`config.mk`:
```
export PLATFORM = ihp-sg13g2
export DESIGN_NAME = tape_pulse_gen_flat
export DESIGN_NICKNAME = d
export VERILOG_FILES = /design/src/rtl/tape_pulse_gen_if.sv /design/src/rtl/tape_pulse_gen.sv /design/src/flat_wrapper.sv
export SDC_FILE = /design/constraint.sdc
export NUM_CORES = 1
export LEC_CHECK = 0
export ABC_CLOCK_PERIOD_IN_PS = 2700
export CAP_MARGIN = 20
export CORE_ASPECT_RATIO = 1.75
export CORE_MARGIN = 20
export CORE_UTILIZATION = 43
export CTS_CLUSTER_SIZE = 6
export DETAILED_ROUTE_END_ITERATION = 16
export DONT_BUFFER_PORTS = 1
export SLEW_MARGIN = 40
export SYNTH_ARGS = -nofsm -noshare
export SYNTH_HDL_FRONTEND = slang
export SYNTH_SLANG_ARGS = --single-unit
```
`constraint.sdc`:
```
create_clock -name clk -period 2.7 [get_ports clk]
set_clock_uncertainty 0.2 [all_clocks]
set_input_delay 0.27 -clock clk [delete_from_list [all_inputs] [get_ports clk]]
set_output_delay 0.27 -clock clk [all_outputs]
set_load 0.005 [all_outputs]
```
`src/rtl/tape_pulse_gen_if.sv`:
```
// Byte stream feeding the tape pulse generator: a valid/ready handshake
// carrying one block byte and an end-of-block marker.
interface tape_pulse_gen_if;
  logic [7:0] byte_data;
  logic       byte_valid;
  logic       byte_last;
  logic       byte_ready;

  // Upstream buffer / FIFO side
  modport master (
    output byte_data,
    output byte_valid,
    output byte_last,
    input  byte_ready
  );

  // Pulse generator side
  modport slave (
    input  byte_data,
    input  byte_valid,
    input  byte_last,
    output byte_ready
  );
endinterface

```
`src/rtl/tape_pulse_gen.sv`:
```
// ZX Spectrum tape signal generator (SAVE path). Turns a block of bytes into
// a square wave on aud: pilot tone, sync1, sync2, MSB-first data bits, then
// a silent inter-block pause. All durations are given in Z80 T-states and
// converted to clk cycles at elaboration with integer truncation.
module tape_pulse_gen #(
  parameter int unsigned CLK_FREQ    = 27000000,
  parameter int unsigned TSTATE_FREQ = 3500000,
  parameter int unsigned PILOT_HDR   = 8063,
  parameter int unsigned PILOT_DATA  = 3223,
  parameter int unsigned PAUSE_MS    = 1000
) (
  input  logic             clk,
  input  logic             reset,
  input  logic             start,
  input  logic             header,
  tape_pulse_gen_if.slave  byte_if,
  output logic             aud,
  output logic             busy,
  output logic             done,
  output logic             underrun
);

  // T-states to clk cycles; 64-bit intermediate because T*CLK_FREQ
  // overflows 32 bits at the default clock.
  function automatic logic [31:0] t_to_cyc(input logic [63:0] t);
    logic [63:0] c;
    c = (t * 64'(CLK_FREQ)) / 64'(TSTATE_FREQ);
    return c[31:0];
  endfunction

  localparam logic [31:0] PILOT_LEN = t_to_cyc(64'd2168);
  localparam logic [31:0] SYNC1_LEN = t_to_cyc(64'd667);
  localparam logic [31:0] SYNC2_LEN = t_to_cyc(64'd735);
  localparam logic [31:0] BIT0_LEN  = t_to_cyc(64'd855);
  localparam logic [31:0] BIT1_LEN  = t_to_cyc(64'd1710);

  localparam logic [63:0] PAUSE_RAW = 64'(PAUSE_MS) * (64'(CLK_FREQ) / 64'd1000);
  localparam logic [31:0] PAUSE_LEN = (PAUSE_RAW == 64'd0) ? 32'd1 : PAUSE_RAW[31:0];

  // Pilot counter holds "pulses still to go after the current one".
  localparam logic [15:0] PILOT_HDR_M1  = 16'(PILOT_HDR - 1);
  localparam logic [15:0] PILOT_DATA_M1 = 16'(PILOT_DATA - 1);

  typedef enum logic [2:0] {
    IDLE,
    PILOT,
    SYNC1,
    SYNC2,
    LOAD,
    DATA,
    PAUSE
  } state_e;

  // Reload value of the level counter for one half of a data bit.
  function automatic logic [31:0] bit_len_m1(input logic b);
    return b ? (BIT1_LEN - 32'd1) : (BIT0_LEN - 32'd1);
  endfunction

  state_e      state_q,    state_d;
  logic [31:0] cnt_q,      cnt_d;       // cycles left in the current level, minus one
  logic [15:0] pulses_q,   pulses_d;    // pilot pulses remaining after this one
  logic [7:0]  shreg_q,    shreg_d;     // bit being sent is always shreg_q[7]
  logic [2:0]  bit_idx_q,  bit_idx_d;
  logic        last_q,     last_d;
  logic        half_q,     half_d;      // 1 while sending the second half of a bit
  logic        first_q,    first_d;     // LOAD reached straight from SYNC2
  logic        aud_q,      aud_d;
  logic        busy_q,     busy_d;
  logic        ready_q,    ready_d;
  logic        done_q,     done_d;
  logic        underrun_q, underrun_d;

  // Next-state and next-output logic for the whole block sequence.
  always_comb begin
    // NOTE: every signal gets a default before the case so no path can leave
    // it unassigned and infer a latch.
    state_d    = state_q;
    cnt_d      = cnt_q;
    pulses_d   = pulses_q;
    shreg_d    = shreg_q;
    bit_idx_d  = bit_idx_q;
    last_d     = last_q;
    half_d     = half_q;
    first_d    = first_q;
    aud_d      = aud_q;
    underrun_d = 1'b0;

    unique case (state_q)
      IDLE: begin
        if (start) begin
          state_d  = PILOT;
          aud_d    = ~aud_q;
          cnt_d    = PILOT_LEN - 32'd1;
          pulses_d = header ? PILOT_HDR_M1 : PILOT_DATA_M1;
        end
      end

      PILOT: begin
        if (cnt_q != 32'd0) begin
          cnt_d = cnt_q - 32'd1;
        end else begin
          aud_d = ~aud_q;
          if (pulses_q != 16'd0) begin
            pulses_d = pulses_q - 16'd1;
            cnt_d    = PILOT_LEN - 32'd1;
          end else begin
            state_d = SYNC1;
            cnt_d   = SYNC1_LEN - 32'd1;
          end
        end
      end

      SYNC1: begin
        if (cnt_q != 32'd0) begin
          cnt_d = cnt_q - 32'd1;
        end else begin
          aud_d   = ~aud_q;
          state_d = SYNC2;
          cnt_d   = SYNC2_LEN - 32'd1;
        end
      end

      // The edge closing SYNC2 already opens the first data level, so the
      // LOAD cycle lengthens that first level rather than sync2.
      SYNC2: begin
        if (cnt_q != 32'd0) begin
          cnt_d = cnt_q - 32'd1;
        end else begin
          aud_d   = ~aud_q;
          state_d = LOAD;
          first_d = 1'b1;
        end
      end

      LOAD: begin
        first_d = 1'b0;
        if (byte_if.byte_valid) begin
          shreg_d   = byte_if.byte_data;
          last_d    = byte_if.byte_last;
          bit_idx_d = 3'd7;
          half_d    = 1'b0;
          state_d   = DATA;
          cnt_d     = bit_len_m1(byte_if.byte_data[7]);
          if (!first_q) aud_d = ~aud_q;
        end else begin
          underrun_d = 1'b1;
          state_d    = PAUSE;
          aud_d      = 1'b0;
          cnt_d      = PAUSE_LEN - 32'd1;
        end
      end

      DATA: begin
        if (cnt_q != 32'd0) begin
          cnt_d = cnt_q - 32'd1;
        end else if (!half_q) begin
          half_d = 1'b1;
          aud_d  = ~aud_q;
          cnt_d  = bit_len_m1(shreg_q[7]);
        end else if (bit_idx_q != 3'd0) begin
          half_d    = 1'b0;
          aud_d     = ~aud_q;
          bit_idx_d = bit_idx_q - 3'd1;
          shreg_d   = {shreg_q[6:0], 1'b0};
          cnt_d     = bit_len_m1(shreg_q[6]);
        end else if (last_q) begin
          state_d = PAUSE;
          aud_d   = 1'b0;
          cnt_d   = PAUSE_LEN - 32'd1;
        end else begin
          // Previous level simply continues through the LOAD cycle.
          state_d = LOAD;
        end
      end

      // done is shown in the last pause cycle; the exit waits for it so that
      // a one-cycle pause after an underrun still gets a separate done pulse.
      PAUSE: begin
        if (cnt_q != 32'd0) begin
          cnt_d = cnt_q - 32'd1;
        end else if (done_q) begin
          state_d = IDLE;
        end
      end

      default: state_d = IDLE;
    endcase

    done_d  = (state_d == PAUSE) && (cnt_d == 32'd0) && !underrun_d;
    busy_d  = (state_d != IDLE);
    ready_d = (state_d == LOAD);
  end

  // State and registered outputs, synchronous reset.
  always_ff @(posedge clk) begin
    if (reset) begin
      state_q    <= IDLE;
      cnt_q      <= '0;
      pulses_q   <= '0;
      shreg_q    <= '0;
      bit_idx_q  <= '0;
      last_q     <= 1'b0;
      half_q     <= 1'b0;
      first_q    <= 1'b0;
      aud_q      <= 1'b0;
      busy_q     <= 1'b0;
      ready_q    <= 1'b0;
      done_q     <= 1'b0;
      underrun_q <= 1'b0;
    end else begin
      // NOTE: non-blocking assignments so every flop samples the values from
      // before this edge, independent of statement order.
      state_q    <= state_d;
      cnt_q      <= cnt_d;
      pulses_q   <= pulses_d;
      shreg_q    <= shreg_d;
      bit_idx_q  <= bit_idx_d;
      last_q     <= last_d;
      half_q     <= half_d;
      first_q    <= first_d;
      aud_q      <= aud_d;
      busy_q     <= busy_d;
      ready_q    <= ready_d;
      done_q     <= done_d;
      underrun_q <= underrun_d;
    end
  end

  assign aud                = aud_q;
  assign busy               = busy_q;
  assign done               = done_q;
  assign underrun           = underrun_q;
  assign byte_if.byte_ready = ready_q;

endmodule

```
`src/flat_wrapper.sv`:
```
// flat-port wrapper written by rule: the top's interface ports become plain ports
module tape_pulse_gen_flat 
#(
  parameter int unsigned CLK_FREQ    = 27000000,
  parameter int unsigned TSTATE_FREQ = 3500000,
  parameter int unsigned PILOT_HDR   = 8063,
  parameter int unsigned PILOT_DATA  = 3223,
  parameter int unsigned PAUSE_MS    = 1000
)
  (clk, reset, start, header, aud, busy, done, underrun, byte_if_byte_data, byte_if_byte_valid, byte_if_byte_last, byte_if_byte_ready);
  tape_pulse_gen_if byte_if_i ();
  input  logic clk;
  input  logic reset;
  input  logic start;
  input  logic header;
  output logic aud;
  output logic busy;
  output logic done;
  output logic underrun;
  input wire logic [$bits(byte_if_i.byte_data)-1:0] byte_if_byte_data;
  input wire logic [$bits(byte_if_i.byte_valid)-1:0] byte_if_byte_valid;
  input wire logic [$bits(byte_if_i.byte_last)-1:0] byte_if_byte_last;
  output wire logic [$bits(byte_if_i.byte_ready)-1:0] byte_if_byte_ready;
  assign byte_if_i.byte_data = byte_if_byte_data;
  assign byte_if_i.byte_valid = byte_if_byte_valid;
  assign byte_if_i.byte_last = byte_if_byte_last;
  assign byte_if_byte_ready = byte_if_i.byte_ready;
  tape_pulse_gen #(.CLK_FREQ(CLK_FREQ), .TSTATE_FREQ(TSTATE_FREQ), .PILOT_HDR(PILOT_HDR), .PILOT_DATA(PILOT_DATA), .PAUSE_MS(PAUSE_MS)) u_core (.clk(clk), .reset(reset), .start(start), .header(header), .byte_if(byte_if_i), .aud(aud), .busy(busy), .done(done), .underrun(underrun));
endmodule
```
==> results_dict.tcl, run 1 <==
set metrics [dict create \
    drc 0 \
    pre_cts_ws_ns 0.1427 \
    first_global_vias 4292 \
    finalWorstSetupSlack_ns 0.2149 \
    yosysMostFrequentCell "dfrbpq_1" \
    min_path_type "input port to flop" \
    netlist_area_sq_um 8381 \
    yosys.cell_types.count 37 \
    synth_top_area_share_pct 40.92 \
    synthCells 577 \
    synth_common_cells "dfrbpq_1, nor2_1, o21ai_1, a21oi_1, nand2_1" \
    cts_resized 0 \
    yosys-top-cells-area "dfrbpq_1, o21ai_1, nor2_1" \
    gp_congestion 0.5150 \
    critical_path_required_ns 2.66 \
    violations "fanout limit" \
    critPathLaunchType "flop" \
    port_buffers 0 \
    path_cells "or4_1, or4_1, nor3_2, buf_1, nand2_1, a221oi_1, and4_1, nand4_1, nor4_2" \
    slowest_delay_ns 0.29 \
    drtPass1Iterations 4 \
    drtIter0Drc 395 \
    fmax_mhz 402.4 \
    placed_cells 632 \
    synth_flop_cell "dfrbpq_1" \
    finalNonFillerCells 683 \
    rows 48 \
    dieArea_sq_um 32700 \
    synthToLayoutAreaGrowth_pct 16.00 \
    period_share_pct 92.04 \
    seq_area_frac_synth_pct 40.92 \
    leakage_nw 628.7 \
    dpl.hpwl_um 14310 \
    worst_pin_slew_ns 0.4762 \
    wl_um 19090 \
    slew_viol_final 0 \
    drt-wirelength-per-cell_um 27.95 \
    n_antenna_cell 0 \
    post-synth-top-area-cell "dfrbpq_1" \
    pwr_density_cell_nw_per_um2 370.5 \
    p_comb_share_pct 20.6 \
    gr-usage-all-layers_pct 7.977 \
    critPathSlowestCell "or4_1" \
    period_minus_slack_ns 2.485 \
    num_vias 4700 \
    p_int_mw 2.692 \
    grt_start_max_net_pins 67 \
    clkPwrFrac_pct 35.3 \
    grt_pass1_wl_um 29090 \
    post_drt_via_cell_ratio 6.881 \
    taps 0 \
    sw_frac_of_total_pct 25.24 \
    clk_path_buf_depth 2 \
    arrival_ns 2.44 \
    pwr-share-seq_pct 44.2 \
    path_class "flop to flop" \
    gr-usage-metal2_pct 23.78 \
    path_clk_slew_ns 0.03 \
    final_nets 689 \
    power_switching_uw 909.0 \
    use_metal4_pct 1.135 \
    cp-end-kind "flop" \
    drtAntennaViolNets 0 \
    fin_setup_tns_ns 0 \
    io_pins 19 \
    cts_root_buf "buf_8" \
    cts_sinks 70 \
    worst_ir_drop_vdd_mv 4.047 \
    use_metal3_pct 9.027 \
    ys_warn_count 1 \
    slew_headroom_pct 81.01 \
    cts_buffers 17 \
    rsz0062_at_grt "no" \
    start_util_pct 43.94 \
    antenna_found_initial 0 \
    insertion_delay_ns 0.30 \
    hold_viol 0 \
    drv_fanout 1 \
    die-width_um 145.5 \
    fp.coreArea_sq_um 19070 \
    maxCapViolCount 0 \
    status "finished with violations" \
    n_fill_cell 1129 \
    htree_levels 4 \
    die_h_um 224.7 \
    final-setup-viol-count 0 \
    busiest_layer "Metal2" \
    drive_gt1_share_pct 5.564 \
    cts_tree "done" \
    postSynthAreaPerCell_sq_um 14.52 \
    ys_ff_latch 70 \
    critPathMaxFanout 7 \
    crit_top_cell "or4_1" \
    overflow 0 \
]
state kept, by name, summed over array words and instances (netlist names):
name                       count
u_core.byte_if.byte_ready      1
u_core.state_q                 3
u_core.last_q                  1
u_core.done                    1
u_core.underrun                1
u_core.busy                    1
u_core.half_q                  1
u_core.cnt_q                  32
u_core.pulses_q               16
u_core.first_q                 1
u_core.bit_idx_q               3
u_core.aud                     1
u_core.shreg_q                 8
cell type report:
class | instances | area (sq um) | area share [%]
sequential | 70 | 3429 | 35.27
clock buffer | 17 | 749.3 | 7.708
multi-input combinational | 444 | 4371 | 44.96
inverter | 16 | 90.72 | 0.9332
timing repair buffer | 56 | 518.9 | 5.338
tie | 70 | 508.0 | 5.226
clock inverter | 10 | 54.43 | 0.5599
layer usage:
| layer | up-vias | wire length (um) |
|---|---|---|
| Metal1 | 2263 | - |
| Metal2 | 2134 | 10340 |
| Metal3 | 301 | 6291 |
| Metal4 | 2 | 2458 |
| Metal5 | - | 1 |
stage by stage:
stage | area [sq um] | util, % | power [mW] | hold slack [ns]
final | 9722 | 50.97 | 3.602 | 0.06129
after CTS | 9634 | 50.51 | 3.604 | 0.05443
after global routing | 9722 | 50.97 | 3.752 | 0.08279
after floorplan | 8881 | - | 2.173 | 0.05701
after detailed placement | 8635 | 45.27 | 2.293 | 0.07824
after global placement | 8635 | 45.27 | 2.285 | 0.06990
cell usage in the layout (no fill, tap or decap), types with 3 or more instances in the layout:
cell type | Yosys | routed
dfrbpq_1 | 70 | 70
tiehi | 1 | 70
nor2_1 | 69 | 69
o21ai_1 | 56 | 56
a21oi_1 | 44 | 44
buf_1 | 31 | 42
nand2_1 | 39 | 39
nor3_1 | 36 | 36
inv_1 | 14 | 24
nor2b_1 | 23 | 23
nand3_1 | 22 | 22
a22oi_1 | 20 | 20
nor4_1 | 19 | 19
buf_16 | 0 | 16
a221oi_1 | 13 | 13
nand4_1 | 12 | 12
dlygate4sd3_1 | 0 | 12
and2_1 | 11 | 11
or4_1 | 9 | 9
mux2_1 | 8 | 8
nand2b_1 | 8 | 8
or3_1 | 8 | 8
a21o_1 | 8 | 8
nor4_2 | 6 | 6
or2_1 | 6 | 6
xnor2_1 | 4 | 4
and3_1 | 4 | 4
nand3b_1 | 4 | 4
nor3_2 | 3 | 3
and4_1 | 3 | 3
cell families (layout without fill, tap and decap cells):
| logic type | Yosys count | count (layout) | share of synthesized area, % |
|---|---|---|---|
| DFF | 70 | 70 | 40.92 |
| buffers and inverters | 62 | 99 | 6.842 |
| muxes | 8 | 8 | 1.732 |
| xor gates and xnor gates | 5 | 5 | 0.8661 |
| AOI/OAI and AO/OA | 141 | 141 | 16.88 |
| other | 1 | 70 | 0.08661 |
| and+or+nand+nor | 290 | 290 | 32.67 |
critical path: cells and delay by family (launching register included):
family | cells | cell delay [ns]
AO/OA/AOI/OAI | 1 | 0.27
buffers and inverters | 1 | 0.21
flip-flops | 1 | 0.23
AND/OR/NAND/NOR | 7 | 1.42
repair_timing:
action                                 CTS  global route
hold buffers                            12             0
setup endpoints to repair                0             2
setup buffers                            0             1
endpoints found under the hold margin   69             0
final timing paths:
| check | start | end | slack, ns | cells after the start |
|---|---|---|---|---|
| setup / recovery | u_core.cnt_q[26] | u_core.done | 0.21 | 9 |
| hold / removal | byte_if_byte_valid | u_core.aud | 0.06 | 4 |
| setup reg to reg | u_core.cnt_q[26] | u_core.done | 0.21 | 9 |
| hold reg to reg | u_core.pulses_q[15] | u_core.pulses_q[15] | 0.08 | 2 |
power groups by stage:
stage               logic [mW]  clock network (mW)  registers (mW)
CTS                      0.717                1.30            1.59
global placement         0.685                   0            1.60
floorplan                0.603                   0            1.57
finish                   0.740                1.27            1.59
detailed placement       0.691                   0            1.60
global route             0.808                1.34            1.60
Note: power is estimated with default switching activity, not from simulation.
==> run 2, diff against run 1 <==
--- a/config.mk
+++ b/config.mk
@@ -13,6 +13,7 @@
 export CTS_CLUSTER_SIZE = 6
 export DETAILED_ROUTE_END_ITERATION = 16
 export DONT_BUFFER_PORTS = 1
+export SETUP_SLACK_MARGIN = 0.5
 export SLEW_MARGIN = 40
 export SYNTH_ARGS = -nofsm -noshare
 export SYNTH_HDL_FRONTEND = slang
==> run 2 against run 1 <==
Compared with the run above: the run ends with hold timing, fanout limit unresolved; clock power about the same; hold slack got worse by 0.11 ns; via count increased by 4.5%; sequential power about the same; global-route usage decreased by 0.067 points; sequential share of layout area decreased by 1.7 points; utilization increased by 3.0 points; clock-buffer cell count unchanged; non-clock buffer count increased by 49; largest power group unchanged; highest routed layer is now Metal4.
==> results_dict.tcl, run 2 (synthesized netlist as in run 1, its figures left out) <==
set metrics [dict create \
    status "finished with violations" \
    violations "hold timing, fanout limit" \
    hold_ws_ns -0.04664 \
    critPathMaxFanout 6 \
    synthToLayoutAreaGrowth_pct 22.86 \
    antenna_found_initial 0 \
    crit_top_cell "nand2_2" \
    final_cell_mix "buf_1, tiehi, nor2_1" \
    slew_viol_final 0 \
    reg.largest.list "u_core.cnt_q: 32 flops, u_core.pulses_q: 16 flops, u_core.shreg_q: 8 flops" \
    dieArea_sq_um 32700 \
    gr-usage-all-layers_pct 7.910 \
    cts_sinks 70 \
    io_pins 19 \
    taps 0 \
    wl_um 19790 \
    pwr_density_cell_nw_per_um2 362.3 \
    cts_buffers 17 \
    fp.coreArea_sq_um 19070 \
    dpl.hpwl_um 14310 \
    critical_path_depth 10 \
    gp_congestion 0.5150 \
    port_buffers 0 \
    final_common_cell "buf_1" \
    pwr-share-seq_pct 42.8 \
    min_delay_path_depth 2 \
    period_minus_slack_ns 2.193 \
    cts_tree "done" \
    largest-register "u_core.cnt_q" \
    path_class "flop to flop" \
    critPathLaunchType "flop" \
    num_vias 4910 \
    final_nets 738 \
    critical-path-top-delay-family "simple AND/OR/NAND/NOR gates" \
    grt_start_max_net_pins 67 \
    worst_pin_slew_ns 0.4534 \
    slowest_delay_ns 0.25 \
    n_antenna_cell 0 \
    clkPwrFrac_pct 34.1 \
    rsz0062_at_grt "yes" \
    htree_levels 4 \
    period_share_pct 81.21 \
    pre_cts_ws_ns 0.1427 \
    drc 0 \
    final-setup-viol-count 0 \
    die-width_um 145.5 \
    drtPass1Iterations 4 \
    fmax_mhz 456.0 \
    clk_path_buf_depth 2 \
    drt-wirelength-per-cell_um 27.03 \
    rows 48 \
    sw_frac_of_total_pct 25.66 \
    start_util_pct 43.94 \
    critPathBufInv 2 \
    min_path_type "input port to flop" \
    slew_headroom_pct 81.92 \
    die_h_um 224.7 \
    worst_ir_drop_vdd_mv 3.773 \
    n_fill_cell 1110 \
    grt_pass1_wl_um 28770 \
    post_drt_via_cell_ratio 6.708 \
    arrival_ns 2.15 \
    fin_setup_tns_ns 0 \
    power_switching_uw 957.3 \
    hold_viol 58 \
    maxCapViolCount 0 \
    critPathSlowestCell "nor3_1" \
    critical_path_required_ns 2.66 \
    path_cells "nor3_1, nand2_2, nor3_2, buf_8, nand2_2, a221oi_1, buf_2, and4_1, nand4_1, nor4_2" \
    ff2ff_path_depth 10 \
    finalWorstSetupSlack_ns 0.5072 \
    cts_root_buf "buf_8" \
    drtAntennaViolNets 0 \
    cp-end-kind "flop" \
    drv_fanout 2 \
    insertion_delay_ns 0.30 \
    overflow 0 \
    first_global_vias 4265 \
    drive_gt1_share_pct 11.34 \
    leakage_nw 600.3 \
    drtIter0Drc 393 \
    path_clk_slew_ns 0.03 \
    p_comb_share_pct 23.1 \
    p_int_mw 2.773 \
    largest_reg_flops 32 \
]
run 2: path summary, 6_finish.rpt:
path              slack [ns]                  end           startpoint
setup reg to reg        0.51          u_core.done      u_core.cnt_q[6]
setup / recovery        0.51          u_core.done      u_core.cnt_q[6]
hold / removal         -0.05      u_core.cnt_q[0]                reset
hold reg to reg         0.08  u_core.pulses_q[15]  u_core.pulses_q[15]
run 2: timing repair:
action                     in CTS  in global routing
setup endpoints to repair      27                 35
hold endpoints to repair       69                 61
hold buffers                    7                  8
gates resized for setup         7                 35
setup buffers                   3                 55
pin swaps                       6                 21
run 2: area by class of cell:
type | count | area [sq um] | area share (%)
Tie cell | 70 | 508.0 | 4.934
Inverter | 16 | 90.72 | 0.8811
Sequential cell | 70 | 3453 | 33.53
Timing Repair Buffer | 105 | 976.1 | 9.480
Clock inverter | 10 | 54.43 | 0.5286
Clock buffer | 17 | 749.3 | 7.278
Multi-Input combinational cell | 444 | 4465 | 43.37
run 2: layer usage:
layer / routed length, um / global-route usage [%]
Metal2: 10900 / 23.35
Metal4: 2465 / 1.219
Metal3: 6415 / 9.059
Metal5: 0 / 0
run 2: power by group through the flow:
stage	registers [mW]	clock network [mW]	logic, mW
floorplan	1.57	0	0.603
global placement	1.60	0	0.685
detailed placement	1.60	0	0.691
CTS	1.59	1.30	0.715
global route	1.60	1.35	0.933
finish	1.60	1.27	0.863
run 2: metrics by stage:
step / area (sq um) / total power, mW / utilization (%) / cells
after floorplan: 8881 / 2.173 / - / 646
after global placement: 8635 / 2.285 / 45.27 / 632
after detailed placement: 8635 / 2.293 / 45.27 / 632
after CTS: 9605 / 3.602 / 50.36 / 669
after global routing: 10300 / 3.881 / 53.99 / 732
final: 10300 / 3.731 / 53.99 / 732
==> run 3, diff against run 2 <==
--- a/config.mk
+++ b/config.mk
@@ -5,7 +5,8 @@
 export SDC_FILE = /design/constraint.sdc
 export NUM_CORES = 1
 export LEC_CHECK = 0
-export ABC_CLOCK_PERIOD_IN_PS = 2700
+export ABC_AREA = 1
+export ABC_CLOCK_PERIOD_IN_PS = 2000
 export CAP_MARGIN = 20
 export CORE_ASPECT_RATIO = 1.75
 export CORE_MARGIN = 20
==> constraint.sdc (replaced) <==
create_clock -name clk -period 2 [get_ports clk]
set_clock_uncertainty 0.2 [all_clocks]
set_input_delay 0.2 -clock clk [delete_from_list [all_inputs] [get_ports clk]]
set_output_delay 0.2 -clock clk [all_outputs]
set_load 0.005 [all_outputs]
==> run 3 against run 2 <==
Compared with the run above: the run ends with fanout limit, setup timing unresolved; sequential share of layout area decreased by 4.9 points; register-to-register slack got worse by 0.93 ns; design area up 16%; sequential power grew 29%; global-route usage grew 0.73 points; first-iteration DRC count fell by 17%; critical path depth is 9 higher; critical path type unchanged.
==> results_dict.tcl, run 3 <==
set metrics [dict create \
    fmax_mhz 411.9 \
    multiInputGateArea_sq_um 4576 \
    n_fill_cell 1001 \
    first_global_vias 4820 \
    p_int_mw 3.832 \
    die-width_um 144.0 \
    final_nets 943 \
    ys_ff_latch 70 \
    finalNonFillerCells 937 \
    postSynthAreaPerCell_sq_um 13.17 \
    worst_ir_drop_vdd_mv 11.93 \
    slowest_delay_ns 0.19 \
    gr-usage-all-layers_pct 8.642 \
    p_total_mw 5.067 \
    period_share_pct 121.4 \
    yosysMostFrequentCell "nand2_1" \
    final-setup-viol-count 66 \
    path_class "flop to flop" \
    critPathLaunchType "flop" \
    path_cells "nor2_2, buf_2, nand4_1, nor3_2, nand4_1, nor3_2, nand4_1, buf_2, nor2_2, buf_2, buf_1, nand3_1, buf_2, inv_4, buf_1, buf_1, a21oi_1, nand2_1, a21oi_2" \
    sw_frac_of_total_pct 24.35 \
    slew_headroom_pct 86.34 \
    arrival_ns 2.40 \
    drtPass1Iterations 4 \
    wl_um 20350 \
    power_switching_mw 1.234 \
    dieArea_sq_um 31970 \
    crit_top_cell "buf_2" \
    rsz0062_at_grt "yes" \
    path_clk_slew_ns 0.03 \
    finalWorstSetupSlack_ns -0.4277 \
    pwr-share-seq_pct 40.9 \
    overflow 0 \
    synthCells 618 \
    cp-end-kind "flop" \
    yosys.cell_types.count 30 \
    insertion_delay_ns 0.30 \
    ys_warn_count 1 \
    clk_path_buf_depth 2 \
    finish.utilization_pct 65.10 \
    critPathBufInv 8 \
    synth_flop_cell "dfrbpq_1" \
    drtIter0Drc 327 \
    grt_start_max_net_pins 49 \
    pwr_density_cell_nw_per_um2 422.5 \
    rows 47 \
    drc 0 \
    leakage_nw 475.1 \
    drv_fanout 2 \
    cts_root_buf "buf_8" \
    violations "fanout limit, setup timing" \
    largest-register "u_core.cnt_q" \
    port_buffers 0 \
    hold_viol 0 \
    final_common_cell "buf_1" \
    start_util_pct 44.20 \
    gp_congestion 0.5301 \
    taps 0 \
    synthToLayoutAreaGrowth_pct 47.29 \
    period_minus_slack_ns 2.428 \
    critPathSlowestCell "dfrbpq_2" \
    fp.coreArea_sq_um 18420 \
    netlist_area_sq_um 8141 \
    largest_reg_flops 32 \
    yosys-top-cells-area "dfrbpq_1, nand2_1, nor2_1" \
    p_comb_share_pct 25.3 \
    worst_pin_slew_ns 0.3426 \
    critPathMaxFanout 3 \
    drtAntennaViolNets 0 \
    reg.largest.list "u_core.cnt_q: 32 flops, u_core.pulses_q: 16 flops, u_core.shreg_q: 8 flops" \
    drt-wirelength-per-cell_um 21.72 \
    n_antenna_cell 0 \
    cts_tree "done" \
    slew_viol_final 0 \
    critical-path-top-delay-family "simple AND/OR/NAND/NOR gates" \
    grt_pass1_wl_um 30900 \
    post-synth-top-area-cell "dfrbpq_1" \
    seq_area_frac_synth_pct 42.12 \
    fin_area_sq_um 11990 \
    synth_common_cells "nand2_1, nor2_1, dfrbpq_1, inv_1, a21oi_1" \
    post_drt_via_cell_ratio 5.553 \
    cts_sinks 70 \
    cts_buffers 17 \
    dpl-instance-area_sq_um 9852 \
    synth_top_area_share_pct 42.12 \
    final_cell_mix "buf_1, inv_1, tiehi" \
    die_h_um 222.0 \
    htree_levels 4 \
    placed_cells 834 \
    maxCapViolCount 0 \
    critical_path_required_ns 1.97 \
    io_pins 19 \
    drive_gt1_share_pct 22.31 \
    dpl.hpwl_um 14820 \
    antenna_found_initial 0 \
    status "finished with violations" \
    num_vias 5203 \
    clkPwrFrac_pct 33.7 \
    ff_latch_area_sq_um 3433 \
    min_path_type "input port to flop" \
]
[run 3: changes by cell type after synthesis, moves of 10 or more]
cell	before	now
inv_1	14	69
nor2_2	2	16
a21oi_2	0	10
nand2_1	39	97
a22oi_1	20	4
buf_1	31	13
nor4_1	19	5
xnor2_1	4	17
a21oi_1	44	65
nor3_1	36	23
nor2_1	69	87
[run 3: cell families after synthesis]
group | share of synthesized area [%]
compound gates | 16.20
flops | 42.12
simple gates | 31.22
xor+xnor | 3.388
buf+inv | 6.976
other cells | 0.08915
[run 3: final cells by class]
class                           count  area share (%)
Inverter                           72           3.450
Clock inverter                     10          0.4539
Clock buffer                       17           6.249
Tie cell                           70           4.237
Sequential cell                    70           28.63
Multi-Input combinational cell    458           38.16
Timing Repair Buffer              240           18.82
[run 3: per-layer routing]
metal,track usage [%],wire [um],up-vias
Metal5,0,23,-
Metal4,1.186,2346,8
Metal3,9.524,6270,251
Metal2,26.55,11710,2288
Metal1,-,-,2656
[run 3: power groups by stage]
stage          logic [mW]  registers (mW)  clock network (mW)
6_report             1.28            2.07                1.71
5_1_grt              1.40            2.08                1.80
4_1_cts              1.13            2.07                1.74
3_5_place_dp        0.979            2.09                   0
3_3_place_gp        0.962            2.09                   0
2_1_floorplan       0.607            2.08                   0
[run 3: worst min-delay path, stage by stage]
cell and delay (ns):
a22oi_1 0.04, nand2_1 0.05, nor2_2 0.06, buf_1 0.08
nor2_2 0.04
[run 3: worst paths after layout]
check,startpoint,slack [ns],end,cells after the start
worst max-delay path,u_core.cnt_q[1],-0.43,u_core.pulses_q[12],19
worst min-delay path,byte_if_byte_data[7],0.03,u_core.cnt_q[9],5
worst max register to register,u_core.cnt_q[1],-0.43,u_core.pulses_q[12],19
worst min register to register,u_core.shreg_q[0],0.11,u_core.shreg_q[0],2
[run 3: through the flow]
step           worst slack [ns]  TNS, ns  hold WS (ns)
4_1_cts                 -0.3753   -14.63       -0.2359
3_3_place_gp            -0.3774   -9.715       0.08374
6_report                -0.4277   -17.52       0.03266
2_1_floorplan           -0.3306   -7.040       0.07677
5_1_grt                 -0.5826   -27.44       0.04603
3_5_place_dp            -0.4365   -11.24       0.08332
[run 3: repair_timing]
item | 4_1_cts | 5_1_grt
pin swaps | 35 | 32
setup buffers | 35 | 26
resized for setup | 76 | 50
endpoints found under the setup margin | 69 | 70
endpoints found under the hold margin | 63 | 50
hold buffers | 12 | 3
gates cloned | 0 | 0
